### src/rtl/execute_bru_cond_pipe.sv
// Two-stage branch-condition resolver for the execute-stage BRU: S1 captures operands, S2 holds taken/mispredict.
// Optional mispredict perf counter enabled by defining EXECUTE_BRU_COND_PERFCNT_EN.
module execute_bru_cond_pipe #(
  parameter int XLEN  = 32,
  parameter int TAG_W = 6
) (
  input  logic             clk,
  input  logic             resetn,
  input  logic             i_flush,
  input  logic             i_valid,
  output logic             o_ready,
  input  logic [XLEN-1:0]  i_src0_value,
  input  logic [XLEN-1:0]  i_src1_value,
  input  logic [8:0]       i_bru_cmd,
  input  logic             i_pred_taken,
  input  logic [TAG_W-1:0] i_tag,
  output logic             o_valid,
  input  logic             i_ready,
  output logic             o_taken,
  output logic             o_mispredict,
  output logic [TAG_W-1:0] o_tag,
  output logic [31:0]      o_mispredict_count
);

  logic             s1_valid_q, s1_valid_d;
  logic [XLEN-1:0]  s1_src0_q, s1_src0_d;
  logic [XLEN-1:0]  s1_src1_q, s1_src1_d;
  logic [8:0]       s1_cmd_q, s1_cmd_d;
  logic             s1_pred_q, s1_pred_d;
  logic [TAG_W-1:0] s1_tag_q, s1_tag_d;

  logic             s2_valid_q, s2_valid_d;
  logic             s2_taken_q, s2_taken_d;
  logic             s2_mispred_q, s2_mispred_d;
  logic [TAG_W-1:0] s2_tag_q, s2_tag_d;

  logic s2_free, s1_advance, in_hs, out_hs;
  logic src_ne, src_eq, src0_neg, src0_zero, src0_pos, src_slt, src_ult;
  logic taken;

  // o_ready sees only i_ready and stage state, never i_valid
  assign s2_free    = ~s2_valid_q | i_ready;
  assign s1_advance = s1_valid_q & s2_free;
  assign o_ready    = ~s1_valid_q | s1_advance;
  assign in_hs      = i_valid & o_ready;
  assign out_hs     = s2_valid_q & i_ready;

  assign src_ne    = (s1_src0_q != s1_src1_q);
  assign src_eq    = (s1_src0_q == s1_src1_q);
  assign src0_neg  = s1_src0_q[XLEN-1];
  assign src0_zero = (s1_src0_q == '0);
  assign src0_pos  = ~src0_neg & ~src0_zero;
  assign src_slt   = ($signed(s1_src0_q) < $signed(s1_src1_q));
  assign src_ult   = (s1_src0_q < s1_src1_q);

  // bit 5 is reserved and masked off; bit 6 is unconditional
  assign taken = |(s1_cmd_q & {src_ult, src_slt, 1'b1, 1'b0, src0_pos,
                               src0_zero, src0_neg, src_eq, src_ne});

  always_comb begin
    s1_valid_d = s1_valid_q;
    s1_src0_d  = s1_src0_q;
    s1_src1_d  = s1_src1_q;
    s1_cmd_d   = s1_cmd_q;
    s1_pred_d  = s1_pred_q;
    s1_tag_d   = s1_tag_q;
    if (in_hs) begin
      s1_src0_d = i_src0_value;
      s1_src1_d = i_src1_value;
      s1_cmd_d  = i_bru_cmd;
      s1_pred_d = i_pred_taken;
      s1_tag_d  = i_tag;
    end
    if (i_flush)         s1_valid_d = 1'b0;
    else if (in_hs)      s1_valid_d = 1'b1;
    else if (s1_advance) s1_valid_d = 1'b0;
  end

  always_comb begin
    s2_valid_d   = s2_valid_q;
    s2_taken_d   = s2_taken_q;
    s2_mispred_d = s2_mispred_q;
    s2_tag_d     = s2_tag_q;
    if (s1_advance) begin
      s2_taken_d   = taken;
      s2_mispred_d = taken ^ s1_pred_q;
      s2_tag_d     = s1_tag_q;
    end
    if (i_flush)         s2_valid_d = 1'b0;
    else if (s1_advance) s2_valid_d = 1'b1;
    else if (out_hs)     s2_valid_d = 1'b0;
  end

  always_ff @(posedge clk) begin
    if (!resetn) begin
      s1_valid_q   <= 1'b0;
      s1_src0_q    <= '0;
      s1_src1_q    <= '0;
      s1_cmd_q     <= '0;
      s1_pred_q    <= 1'b0;
      s1_tag_q     <= '0;
      s2_valid_q   <= 1'b0;
      s2_taken_q   <= 1'b0;
      s2_mispred_q <= 1'b0;
      s2_tag_q     <= '0;
    end else begin
      s1_valid_q   <= s1_valid_d;
      s1_src0_q    <= s1_src0_d;
      s1_src1_q    <= s1_src1_d;
      s1_cmd_q     <= s1_cmd_d;
      s1_pred_q    <= s1_pred_d;
      s1_tag_q     <= s1_tag_d;
      s2_valid_q   <= s2_valid_d;
      s2_taken_q   <= s2_taken_d;
      s2_mispred_q <= s2_mispred_d;
      s2_tag_q     <= s2_tag_d;
    end
  end

  assign o_valid      = s2_valid_q;
  assign o_taken      = s2_taken_q;
  assign o_mispredict = s2_mispred_q;
  assign o_tag        = s2_tag_q;

`ifdef EXECUTE_BRU_COND_PERFCNT_EN
  logic [31:0] mispredict_count_q, mispredict_count_d;

  // a handshake in a flush cycle was seen by the consumer, so it still counts
  always_comb begin
    mispredict_count_d = mispredict_count_q;
    if (out_hs && s2_mispred_q && !(&mispredict_count_q))
      mispredict_count_d = mispredict_count_q + 32'd1;
  end

  always_ff @(posedge clk) begin
    if (!resetn) mispredict_count_q <= '0;
    else         mispredict_count_q <= mispredict_count_d;
  end

  assign o_mispredict_count = mispredict_count_q;
`else
  assign o_mispredict_count = '0;
`endif

endmodule

### config.mk
export PLATFORM = ihp-sg13g2
export DESIGN_NAME = execute_bru_cond_pipe
export DESIGN_NICKNAME = d
export VERILOG_FILES = /design/src/rtl/execute_bru_cond_pipe.sv
export SDC_FILE = /design/constraint.sdc
export NUM_CORES = 1
export LEC_CHECK = 0
export ABC_CLOCK_PERIOD_IN_PS = 1770
export BUFFER_PORTS_ARGS = -buffer_cell sg13g2_buf_2
export CAP_MARGIN = 20
export CORE_ASPECT_RATIO = 0.9
export CORE_MARGIN = 20
export CORE_UTILIZATION = 38
export DETAILED_ROUTE_END_ITERATION = 8
export GPL_TIMING_DRIVEN = 1
export PLACE_DENSITY = 0.68
export SLEW_MARGIN = 10
export SYNTH_ARGS = -nofsm -noshare
export SYNTH_HDL_FRONTEND = slang
export SYNTH_SLANG_ARGS = --single-unit
### constraint.sdc
create_clock -name clk -period 1.77 [get_ports clk]
set_clock_uncertainty 0.15 [all_clocks]
set_input_delay 0.2655 -clock clk [delete_from_list [all_inputs] [get_ports clk]]
set_output_delay 0.2655 -clock clk [all_outputs]
set_load 0.01 [all_outputs]
# == Yosys cells after proc, flatten, opt, wreduce, memory -nomap -nowiden ==
# Cells that the tools add are included.
# classes
n_lt_le_gt_ge,2
n_eq_ne,2
muxes,4
bitwise,13
reduce_logical,5
# ops
op,count
$lt 32x32->1,2
$eq 32x32->1,1
$logic_not 32->1,1
$ne 32x32->1,1
$and 9x9->9,1
$reduce_or 9->1,1
$not 1->1,5
$and 1x1->1,4
$mux 1,4
$reduce_bool 2->1,2
$or 1x1->1,2
$reduce_or 2->1,1
$xor 1x1->1,1
# word_totals
regBits,90
input_bits,85
word_cells,36

# == Depth between registers and ports, before layout ==
# Gate-level depths: netlist (run 1).
# logic_depth
ltp_word,6
mapped_depth,10
mapped_depth_nobuf,9

# == Least setup slack after synthesis (run 1) ==
# No wires, ideal clock.
# synth_timing
kind,reg-to-reg
from,register s1_src0_q[30]
to,"register s2_mispred_q, in the netlist o_mispredict"
setup_ns,0.122
arrival_ns,1.518
required_time_ns,1.498
slack_ns,-0.020
path_stages_with_launch,11
n_path_buf,1
period_less_slack_ns,1.790
cell_sequence,dfrbpq_1 -> buf_8 -> xor2_1 -> nor4_2 -> nand4_1 -> nor4_2 -> nand4_1 -> mux2_1 -> nand4_1 -> or3_1 -> nand4_1
# synth_between
elab_chain_len,6
# synth_lines
element,line_no,rtl
from (decl),26,"logic [XLEN-1:0] s1_src0_q, s1_src0_d;"
from (signal assigned),108,s1_src0_q <= s1_src0_d;
"parallel branches: the longest is 3 deep, another holds $lt 32x32->1",--,
$and 9x9->9 (*),57,"assign taken = |(s1_cmd_q & {src_ult, src_slt, 1'b1, 1'b0, src0_pos,"
$reduce_or 9->1 (*),57,
$xor 1x1->1 (*),86,s2_mispred_d = taken ^ s1_pred_q;
to (signal assigned),115,s2_mispred_q <= s2_mispred_d;
to (decl),34,"logic s2_mispred_q, s2_mispred_d;"
# Mark *: on every way between the ends.
# A chain may end at the register's enable or synchronous reset.

# == Final worst setup path (run 1) ==
# layout_timing
from,register s1_src1_q[10]
to,"register s2_mispred_q, in the netlist o_mispredict"
# layout_between
elab_chain_len,4
# layout_lines
element,line_no,rtl
from (decl),27,"logic [XLEN-1:0] s1_src1_q, s1_src1_d;"
from (signal assigned),109,s1_src1_q <= s1_src1_d;
"$lt 32x32->1, or another cell as far along",53,assign src_slt = ($signed(s1_src0_q) < $signed(s1_src1_q));
$and 9x9->9 (*),57,
$reduce_or 9->1 (*),57,
$xor 1x1->1 (*),86,
# Every way passes the cells marked *; elsewhere a longest branch is shown, timed or not.

==> results by group, run 1 <==
Placement
  – Placer Congestion: 0.5445
  – Number of I/O port buffers: 93
  – Placed instance area: 11680 sq um
  – Post-DP HPWL: 17140 microns

STA
  – Setup ws final: -0.1195 ns
  – Slew of the pin with the lowest slew margin: between 0.3 and 0.4 ns
  – Fin Hold WS: 0.03746 ns
  – Period utilisation layout: 106.8%
  – Max-fanout violation count: 1
  – Unrepaired setup endpoints after global routing: true
  – Max Freq: 529.2 MHz
  – Slew HR: roughly 88%
  – Final min period: ~1.9 ns
  – # setup viols final: 2
  – Final hold vios: 0
  – Fin Setup TNS: -0.1955 ns
  – Slew Viols, Final: 0

Job
  – Maxcap violations: 0

Yosys
  – Post-Synthesis Cells: 569
  – Synth Flop Type: dfrbpq_1
  – Most common cell in the netlist: dfrbpq_1
  – Synth area leader: dfrbpq_1
  – Synth cell types: 31
  – Post-synthesis sequential area ratio: 45.97%
  – #FFs+latches synth: 89
  – Top cell type's share of synthesized area: 45.97%
  – Yosys Warn Count: 1
  – Commonest cells post-synth: 89 x dfrbpq_1, 81 x and2_1, 79 x mux2_1
  – Area contributors post-synth: dfrbpq_1 46%, mux2_1 15%, and2_1 7.7%, buf_1 4.3%, nor2b_1 3.4%
  – Synth Area per Inst: 16.67 sq um
  – Synthesized area: 9484 sq um

GRT
  – First-pass GRT wire length: between 30000 and 40000 microns
  – Initial antenna violation count: 0
  – Overall Global Routing Usage: under 10%
  – Largest net degree at the start of global routing: 17
  – Total grt overflow: 0
  – Vias in the first global route: 4823

Final layout
  – Fill count: 1373
  – Share of cells above drive strength 1: between 10% and 20%
  – Design area: 12560 sq um
  – Layout area overhead: 32.47%
  – Ant. Diodes: 0
  – NumNets Final: about 950

Worst setup path
  – CP max FO: 3
  – Crit Path Class: reg -> reg
  – CP startpoint kind: register
  – Worst EP required: 1.80 ns
  – Crit. End Element: register
  – CP Data Arrival Time: between 1.5 and 2 ns

Power and ir drop
  – PD cells: between 400 and 500 nW/um^2
  – Peak supply drop: 0.006489 V
  – Leak pwr: 775.6 nW
  – Final Power: 5.547 mW

Floorplanning
  – Row cnt: 38
  – TAP cells: 0
  – # IOs: ~130
  – Chip width: 206.5 microns
  – DIE HEIGHT: 189.9 microns
  – Initial Util: between 30% and 40%
  – Die area: ~39000 sq um
  – Core Area: 23860 sq um

Route
  – Detail Route Antenna Nets: 0
  – Vias per inst: 5.107
  – DRT Pass-1 Iters: 4
  – WL final: 20550 microns
  – DRC viols: 0
  – Via count: 4448
  – Wire length per cell: between 20 and 25 microns
  – DR iter-0 viols: 211

Clocking
  – CTS tree: done
  – Worst-Skew Late Latency: 0.30 ns
  – Clk sinks: 89
  – CTS buffer count: 17
  – Clk root buf: buf_8
  – Clk buf depth: 2
  – H-tree levels: 4
  – Clk slew on worst S/H paths: 0.03 ns

Status
  – Status: finished with violations
  – Failing checks: max-fanout violations, negative setup slack

Min path
  – HP Class: in -> reg
logic make-up after synthesis:
kind of cell | count (synthesis) | share of synthesized area, %
flops | 89 | 45.97
simple gates | 249 | 24.37
xor+xnor | 12 | 1.837
compound gates | 59 | 6.600
buf+inv | 78 | 5.739
mux | 80 | 15.32
other cells | 2 | 0.1531
worst max-delay path: stages, from the launching register on:
cell	delay [ns]
dfrbpq_1	0.19
xor2_1	0.11
nor4_1	0.22
nand3_1	0.17
nor4_2	0.18
nand4_1	0.18
mux2_1	0.17
nand4_1	0.17
or3_1	0.19
nand4_1	0.04
state kept, by name, summed over array words and instances, names as in the netlist:
signal / count
o_mispredict: 1
s1_tag_q: 6
s1_cmd_q: 8
s1_src0_q: 32
o_valid: 1
s1_src1_q: 32
o_tag: 6
o_taken: 1
s1_valid_q: 1
s1_pred_q: 1
cells in the final DEF (no fill, tap or decap), types with 6 or more instances in the layout:
| cell type | Yosys | routed |
|---|---|---|
| buf_1 | 56 | 106 |
| buf_2 | 0 | 103 |
| tiehi | 1 | 89 |
| dfrbpq_1 | 89 | 84 |
| and2_1 | 81 | 81 |
| mux2_1 | 79 | 79 |
| nand2b_1 | 34 | 34 |
| nor2b_1 | 36 | 33 |
| tielo | 1 | 32 |
| inv_1 | 21 | 28 |
| nand2_1 | 25 | 25 |
| o21ai_1 | 21 | 21 |
| a21oi_1 | 18 | 18 |
| nor2_1 | 16 | 16 |
| buf_16 | 0 | 16 |
| a221oi_1 | 12 | 12 |
| nor4_1 | 12 | 12 |
| nand4_1 | 11 | 11 |
| nor3_1 | 10 | 10 |
| xor2_1 | 9 | 9 |
| nand3_1 | 7 | 7 |
| a21o_1 | 6 | 6 |
per-stage QoR:
step                util, %  worst slack (ns)  std cells
global route          52.66           -0.3130        871
finish                52.66           -0.1195        871
CTS                   52.66           -0.1804        871
floorplan                 -          0.001316        688
global placement      48.98           -0.1251        841
detailed placement    48.98           -0.1845        841
area by class of cell:
cell class              count  area, sq um  area share (%)
repair buffers            216         1838           14.63
inverters                  21        114.3          0.9099
clock inverters             7        38.10          0.3033
clock buffers              17        749.3           5.965
tie cells                 121        878.2           6.990
multi-input cells         400         4576           36.42
flip-flops and latches     89         4369           34.78
final timing paths:
check | from | endpoint | slack [ns] | cells after the start
hold / removal | resetn | s1_pred_q$_SDFFE_PN0P_ | 0.04 | 2
hold reg to reg | s1_tag_q[4]$_SDFFE_PN0P_ | o_tag[4]$_SDFFE_PN0P_ | 0.15 | 2
setup reg to reg | s1_src1_q[10]$_SDFFE_PN0P_ | o_mispredict$_SDFFE_PN0P_ | -0.12 | 9
setup / recovery | s1_src1_q[10]$_SDFFE_PN0P_ | o_mispredict$_SDFFE_PN0P_ | -0.12 | 9
routing by layer:
| metal | routed length, microns | vias up | GRT usage, % |
|---|---|---|---|
| Metal3 | 8903 | 77 | 11.46 |
| Metal5 | 0 | - | 0 |
| Metal2 | 11280 | 1920 | 17.69 |
| Metal1 | - | 2451 | - |
| Metal4 | 363 | 0 | 0.1017 |
power by group:
part | switching, mW | internal, mW
clock | 0.639 | 1.36
combinational | 0.297 | 0.345
sequential | 0.0512 | 2.85
total | 0.987 | 4.56
what timing repair did:
item	4_1_cts	5_1_grt
hold endpoints to repair	2	0
hold buffers	3	0
pin swaps	6	0
setup buffers	3	0
resized for setup	8	0
endpoints found under the setup margin	2	2
(Power assumes the default switching activity.)
==> inputs of run 2 (changes only) <==
--- a/config.mk
+++ b/config.mk
@@ -5,7 +5,7 @@
 export SDC_FILE = /design/constraint.sdc
 export NUM_CORES = 1
 export LEC_CHECK = 0
-export ABC_CLOCK_PERIOD_IN_PS = 1770
+export ABC_CLOCK_PERIOD_IN_PS = 1900
 export BUFFER_PORTS_ARGS = -buffer_cell sg13g2_buf_2
 export CAP_MARGIN = 20
 export CORE_ASPECT_RATIO = 0.9
@@ -13,7 +13,7 @@
 export CORE_UTILIZATION = 38
 export DETAILED_ROUTE_END_ITERATION = 8
 export GPL_TIMING_DRIVEN = 1
-export PLACE_DENSITY = 0.68
+export PLACE_DENSITY = 0.65
 export SLEW_MARGIN = 10
 export SYNTH_ARGS = -nofsm -noshare
 export SYNTH_HDL_FRONTEND = slang
==> constraint.sdc (replaced) <==
create_clock -name clk -period 1.9 [get_ports clk]
set_clock_uncertainty 0.15 [all_clocks]
set_input_delay 0.285 -clock clk [delete_from_list [all_inputs] [get_ports clk]]
set_output_delay 0.285 -clock clk [all_outputs]
set_load 0.01 [all_outputs]
==> run 2 against run 1 <==
  * The flow still finishes with violations (max-fanout violations, negative setup slack)
  * Maximum frequency down 1.9%
  * Wire length is 0.37% lower
  * Combinational power down 9.8%
  * Critical path depth rose by 1
  * Critical path type unchanged
  * Largest power group unchanged
  * Highest routed layer unchanged
==> results by group, run 2 (synthesis gave the netlist of run 1 again) <==
STA
  – Slew Viols, Final: 0 (unchanged)
  – Max-fanout violation count: 1 (unchanged)
  – # setup viols final: 2 (unchanged)
  – Slew HR: 87.41% (was 87.54%)
  – Period utilisation layout: 101.4% (was 106.8%)
  – Slew of the pin with the lowest slew margin: 0.3158 ns (was 0.3123 ns)
  – Setup ws final: -0.02620 ns (was -0.1195 ns)
  – Final min period: 1.926 ns (was 1.889 ns)
  – Fin Setup TNS: -0.03714 ns (was -0.1955 ns)
  – Fin Hold WS: 0.02529 ns (was 0.03746 ns)
  – Final hold vios: 0 (unchanged)
  – Max Freq: 519.2 MHz (was 529.2 MHz)
  – Unrepaired setup endpoints after global routing: true (unchanged)

GRT
  – Overall Global Routing Usage: 7.214% (was 7.149%)
  – Vias in the first global route: 4727 (was 4823)
  – Initial antenna violation count: 0 (unchanged)
  – Largest net degree at the start of global routing: 17 (unchanged)
  – First-pass GRT wire length: 32100 microns (was 31740 microns)
  – Total grt overflow: 0 (unchanged)

Floorplanning
  – Initial Util: 39.76% (unchanged)
  – Row cnt: 38 (unchanged)
  – Core Area: 23860 sq um (unchanged)
  – DIE HEIGHT: 189.9 microns (unchanged)
  – Chip width: 206.5 microns (unchanged)
  – # IOs: 127 (unchanged)
  – Die area: 39210 sq um (unchanged)
  – TAP cells: 0 (unchanged)

Min path
  – WHS Path Cells: 3 (was 2)
  – HP Class: in -> reg (unchanged)

Final layout
  – Ant. Diodes: 0 (unchanged)
  – Layout area overhead: 29.50% (was 32.47%)
  – Fill count: 1375 (was 1373)
  – Most frequent cells in the layout: 100 x buf_2, 89 x tiehi, 82 x dfrbpq_1, 81 x and2_1, 81 x buf_1 (was 106 x buf_1, 103 x buf_2, 89 x tiehi, 84 x dfrbpq_1, 81 x and2_1)
  – Final Core Density: 51.48% (was 52.66%)
  – Design area: 12280 sq um (was 12560 sq um)
  – Area used by multi-input combinational logic: 4594 sq um (was 4576 sq um)
  – Reg area: 4373 sq um (was 4369 sq um)
  – Top Registers: s1_src0_q x32, s1_src1_q x32, s1_cmd_q x8 (unchanged)
  – Share of cells above drive strength 1: 16.23% (was 15.96%)
  – NumNets Final: 918 (was 951)
  – Most common library cell in the layout ignoring fill and taps: buf_2 (was buf_1)

Clocking
  – Clk sinks: 89 (unchanged)
  – CTS tree: done (unchanged)
  – Clk slew on worst S/H paths: 0.03 ns (about the same)
  – CTS buffer count: 17 (unchanged)
  – Clk root buf: buf_8 (unchanged)
  – Worst-Skew Late Latency: 0.30 ns (about the same)
  – Clk buf depth: 2 (unchanged)
  – H-tree levels: 4 (unchanged)

Power and ir drop
  – Final Power: 5.158 mW (was 5.547 mW)
  – PD cells: 420.0 nW/um^2 (was 441.5 nW/um^2)
  – Leak pwr: 790.9 nW (was 775.6 nW)
  – Peak supply drop: 0.007061 V (was 0.006489 V)

Placement
  – Placed instance area: 11330 sq um (was 11680 sq um)
  – Post-DP HPWL: 16920 microns (was 17140 microns)
  – Placer Congestion: 0.5370 (was 0.5445)
  – Number of I/O port buffers: 93 (unchanged)

Worst setup path
  – Crit Path Class: reg -> reg (unchanged)
  – Worst EP required: 1.93 ns (was 1.80 ns)
  – CP max FO: 3 (unchanged)
  – CP startpoint kind: register (unchanged)
  – Crit. End Element: register (unchanged)
  – Worst reg-to-reg path cell count: 10 (was 9)
  – CP Data Arrival Time: 1.95 ns (was 1.92 ns)

Route
  – Vias per inst: 5.227 (was 5.107)
  – Routed Metal3 length: 8829 microns (was 8903 microns)
  – WL final: 20470 microns (was 20550 microns)
  – DR iter-0 viols: 156 (was 211)
  – Wire length per cell: 24.43 microns (was 23.59 microns)
  – DRC viols: 0 (unchanged)
  – DRT Pass-1 Iters: 4 (unchanged)
  – Via count: 4380 (was 4448)
  – Detail Route Antenna Nets: 0 (unchanged)
  – Metal4 wire length: 384 microns (was 363 microns)
  – Metal2 WL: 11260 microns (was 11280 microns)

Status
  – Status: finished with violations (unchanged)
  – Failing checks: max-fanout violations, negative setup slack (unchanged)

Job
  – Maxcap violations: 0 (unchanged)
[run 2: final timing paths]
kind / from / endpoint / slack [ns]
worst max-delay path: s1_src1_q[18]$_SDFFE_PN0P_ / o_mispredict$_SDFFE_PN0P_ / -0.03
worst min-delay path: i_flush / s1_valid_q$_SDFFE_PP0P_ / 0.03
worst max register to register: s1_src1_q[18]$_SDFFE_PN0P_ / o_mispredict$_SDFFE_PN0P_ / -0.03
worst min register to register: s1_tag_q[0]$_SDFFE_PN0P_ / o_tag[0]$_SDFFE_PN0P_ / 0.15
[run 2: timing repair]
| item | CTS | global route |
|---|---|---|
| hold endpoints to repair | 1 | 0 |
| gates resized for setup | 6 | 5 |
| gates cloned | 0 | 0 |
| hold buffers | 1 | 0 |
| setup endpoints to repair | 2 | 2 |
| pin swaps | 9 | 3 |
| setup buffers | 13 | 2 |
[run 2: power by group]
part / internal (mW) / switching [mW]
registers: 2.66 / 0.0542
clock network: 1.27 / 0.598
logic: 0.310 / 0.269
total: 4.24 / 0.921
[run 2: cell type report]
cell class | instances | area share, %
sequential | 89 | 35.60
multi-input combinational | 400 | 37.41
inverter | 21 | 0.9307
timing repair buffer | 183 | 12.50
tie | 121 | 7.150
clock inverter | 7 | 0.3102
clock buffer | 17 | 6.101
[run 2: per-stage QoR]
step	setup WS, ns	instances
finish	-0.02620	838
global route	-0.1591	838
CTS	-0.003043	836
detailed placement	-0.07956	798
global placement	-0.02938	798
floorplan	0.1095	688
[run 2: worst max-delay path, cell delays in order (launching register included)]
cell and delay [ns]:
dfrbpq_2 0.19, xnor2_1 0.09, nand4_1 0.17, or4_1 0.24, nor4_2 0.21, nand4_1 0.18
mux2_1 0.17, nand4_1 0.11, buf_2 0.12, or3_1 0.13, nand4_1 0.04
[run 2: layer usage]
layer,track usage [%],share of wire (%),up-vias
Metal1,-,-,2397
Metal2,17.94,55,1892
Metal3,11.52,43,91
Metal4,0.06779,1.9,0
Metal5,0,0,-
==> inputs of run 3 (changes only) <==
--- a/config.mk
+++ b/config.mk
@@ -6,15 +6,15 @@
 export NUM_CORES = 1
 export LEC_CHECK = 0
 export ABC_CLOCK_PERIOD_IN_PS = 1900
-export BUFFER_PORTS_ARGS = -buffer_cell sg13g2_buf_2
 export CAP_MARGIN = 20
 export CORE_ASPECT_RATIO = 0.9
 export CORE_MARGIN = 20
 export CORE_UTILIZATION = 38
 export DETAILED_ROUTE_END_ITERATION = 8
+export DONT_BUFFER_PORTS = 1
 export GPL_TIMING_DRIVEN = 1
-export PLACE_DENSITY = 0.65
-export SLEW_MARGIN = 10
+export PLACE_DENSITY = 0.59
+export SETUP_SLACK_MARGIN = 0.5
 export SYNTH_ARGS = -nofsm -noshare
 export SYNTH_HDL_FRONTEND = slang
 export SYNTH_SLANG_ARGS = --single-unit
==> run 3 against run 2 <==
  * The flow still finishes with violations (max-fanout violations, negative setup slack)
  * Cell area rose by 1.1%
  * Clock-buffer cell count stayed put
  * Sequential cell count is the same
  * Setup slack got worse by 0.058 ns
  * Final cell count shrank 3.9%
  * Largest power group unchanged
  * Highest routed layer is now Metal5
==> results by group, run 3 (synthesis gave the netlist of run 1 again) <==
Floorplanning
  – Die area: 39210 sq um (unchanged)
  – TAP cells: 0 (unchanged)
  – Core Area: 23860 sq um (unchanged)
  – DIE HEIGHT: 189.9 microns (unchanged)
  – Chip width: 206.5 microns (unchanged)
  – Row cnt: 38 (unchanged)
  – Initial Util: 39.76% (unchanged)
  – # IOs: 127 (unchanged)

STA
  – # setup viols final: 2 (unchanged)
  – Unrepaired setup endpoints after global routing: true (unchanged)
  – Slew Viols, Final: 0 (unchanged)
  – Fin Hold WS: 0.01416 ns (was 0.02529 ns)
  – Period utilisation layout: 104.4% (was 101.4%)
  – Max-fanout violation count: 1 (unchanged)
  – Fin Setup TNS: -0.1169 ns (was -0.03714 ns)
  – Final hold vios: 0 (unchanged)
  – Slew HR: 87.13% (was 87.41%)
  – Slew of the pin with the lowest slew margin: 0.3227 ns (was 0.3158 ns)
  – Max Freq: 504.1 MHz (was 519.2 MHz)
  – Setup ws final: -0.08391 ns (was -0.02620 ns)
  – Final min period: 1.984 ns (was 1.926 ns)

Route
  – Wire length per cell: 26.26 microns (was 24.43 microns)
  – Metal4 wire length: 473 microns (was 384 microns)
  – DRC viols: 0 (unchanged)
  – Top Layer Used: Metal5 (was Metal4)
  – Detail Route Antenna Nets: 0 (unchanged)
  – Metal2 WL: 11290 microns (was 11260 microns)
  – Routed Metal3 length: 9373 microns (was 8829 microns)
  – DR iter-0 viols: 230 (was 156)
  – WL final: 21140 microns (was 20470 microns)
  – Via count: 4273 (was 4380)
  – Vias per inst: 5.308 (was 5.227)
  – DRT Pass-1 Iters: 4 (unchanged)

GRT
  – Overall Global Routing Usage: 7.034% (was 7.214%)
  – First-pass GRT wire length: 30300 microns (was 32100 microns)
  – Total grt overflow: 0 (unchanged)
  – Vias in the first global route: 4171 (was 4727)
  – Largest net degree at the start of global routing: 80 (was 17)
  – Initial antenna violation count: 0 (unchanged)

Final layout
  – Layout area overhead: 30.92% (was 29.50%)
  – NumNets Final: 876 (was 918)
  – Fill count: 1361 (was 1375)
  – Share of cells above drive strength 1: 7.663% (was 16.23%)
  – Most frequent cells in the layout: 89 x tiehi, 81 x and2_1, 81 x dfrbpq_1, 79 x mux2_1, 67 x buf_1 (was 100 x buf_2, 89 x tiehi, 82 x dfrbpq_1, 81 x and2_1, 81 x buf_1)
  – Design area: 12420 sq um (was 12280 sq um)
  – Area used by multi-input combinational logic: 4592 sq um (was 4594 sq um)
  – Top Registers: s1_src0_q x32, s1_src1_q x32, s1_cmd_q x8 (unchanged)
  – Most common library cell in the layout ignoring fill and taps: tiehi (was buf_2)
  – Reg area: 4375 sq um (was 4373 sq um)

Placement
  – Placer Congestion: 0.5327 (was 0.5370)
  – Placed instance area: 10420 sq um (was 11330 sq um)
  – Post-DP HPWL: 15800 microns (was 16920 microns)
  – Number of I/O port buffers: 0 (was 93)

Clocking
  – CTS tree: done (unchanged)
  – Worst-Skew Late Latency: 0.31 ns (was 0.30 ns)
  – H-tree levels: 4 (unchanged)
  – CTS buffer count: 17 (unchanged)
  – Clk root buf: buf_8 (unchanged)
  – Clk slew on worst S/H paths: 0.03 ns (about the same)
  – Clk buf depth: 2 (unchanged)
  – Clk sinks: 89 (unchanged)

Power and ir drop
  – Final Power: 5.163 mW (was 5.158 mW)
  – Switching Share: 17.57% (was 17.86%)
  – Power share of the combinational group: 11.4% (was 11.2%)
  – Leak pwr: 789.9 nW (was 790.9 nW)
  – Flop pwr share: 52.4% (was 52.5%)
  – NetSw: 0.9071 mW (was 0.9211 mW)
  – Clock power frac: 36.1% (was 36.2%)
  – Peak supply drop: 0.005810 V (was 0.007061 V)
  – Internal cell power: 4.255 mW (was 4.237 mW)
  – PD cells: 415.8 nW/um^2 (was 420.0 nW/um^2)

Job
  – Maxcap violations: 0 (unchanged)

Status
  – Failing checks: max-fanout violations, negative setup slack (unchanged)
  – Status: finished with violations (unchanged)

Worst setup path
  – Worst EP required: 1.92 ns (was 1.93 ns)
  – Crit. End Element: register (unchanged)
  – CP startpoint kind: register (unchanged)
  – CP max FO: 4 (was 3)
  – CP Data Arrival Time: 2.01 ns (was 1.95 ns)
  – Crit Path Class: reg -> reg (unchanged)

Min path
  – HP Class: in -> reg (unchanged)
## run 3: cell count changes in the layout (fill, tap and decap cells not counted), moves of 4 or more
cell,before,now
buf_1,81,67
buf_8,2,6
buf_4,0,5
buf_2,100,14
antennanp,0,9
dlygate4sd3_1,1,50
## run 3: power groups by stage
stage	Combinational [mW]	Sequential, mW	Clock [mW]
2_1_floorplan	0.396	2.71	0
3_3_place_gp	0.461	2.73	0
3_5_place_dp	0.468	2.73	0
4_1_cts	0.508	2.71	1.91
5_1_grt	0.650	2.72	1.99
6_report	0.589	2.71	1.87
## run 3: worst paths after layout
path                              startpoint                         to  slack [ns]  cells after the start
setup / recovery  s1_src0_q[25]$_SDFFE_PN0P_  o_mispredict$_SDFFE_PN0P_       -0.08                     11
hold / removal                        resetn      o_tag[0]$_SDFFE_PN0P_        0.01                      2
setup reg to reg  s1_src0_q[25]$_SDFFE_PN0P_  o_mispredict$_SDFFE_PN0P_       -0.08                     11
hold reg to reg     s1_tag_q[0]$_SDFFE_PN0P_      o_tag[0]$_SDFFE_PN0P_        0.14                      2
## run 3: cell type report
class                           count  area share [%]
Timing Repair Buffer              141           13.05
Multi-Input combinational cell    400           36.99
Tie cell                          121           7.073
Clock inverter                      7          0.3069
Sequential cell                    89           35.23
Inverter                           21          0.9207
Antenna cell                        9          0.3946
Clock buffer                       17           6.035
## run 3: critical path, cell delays in order, from the launching register on
cell and delay (ns):
dfrbpq_2 0.20, nand2b_1 0.09, and4_1 0.17, nand4_1 0.13, buf_2 0.13, nor4_2 0.19, nand4_1 0.18, mux2_1 0.18
nand4_1 0.12, buf_2 0.12, or3_1 0.15, nand4_1 0.04
## run 3: per-layer routing
layer	up-vias	track usage (%)
Metal3	74	11.60
Metal2	1883	16.99
Metal1	2314	-
Metal5	-	0
Metal4	2	0.1017
## run 3: per-stage QoR
step                std cells  setup slack [ns]  utilization (%)
floorplan                 688            0.1471                -
global placement          696          -0.09535            43.69
detailed placement        696           -0.1052            43.69
CTS                       729           -0.1183            47.89
global route              796           -0.3026            51.84
finish                    805          -0.08391            52.05
## run 3: repair_timing
action | CTS | global route
setup buffers | 2 | 11
endpoints found under the setup margin | 73 | 73
hold buffers | 7 | 43
gates resized for setup | 21 | 19
hold endpoints to repair | 81 | 43
pin swaps | 4 | 9
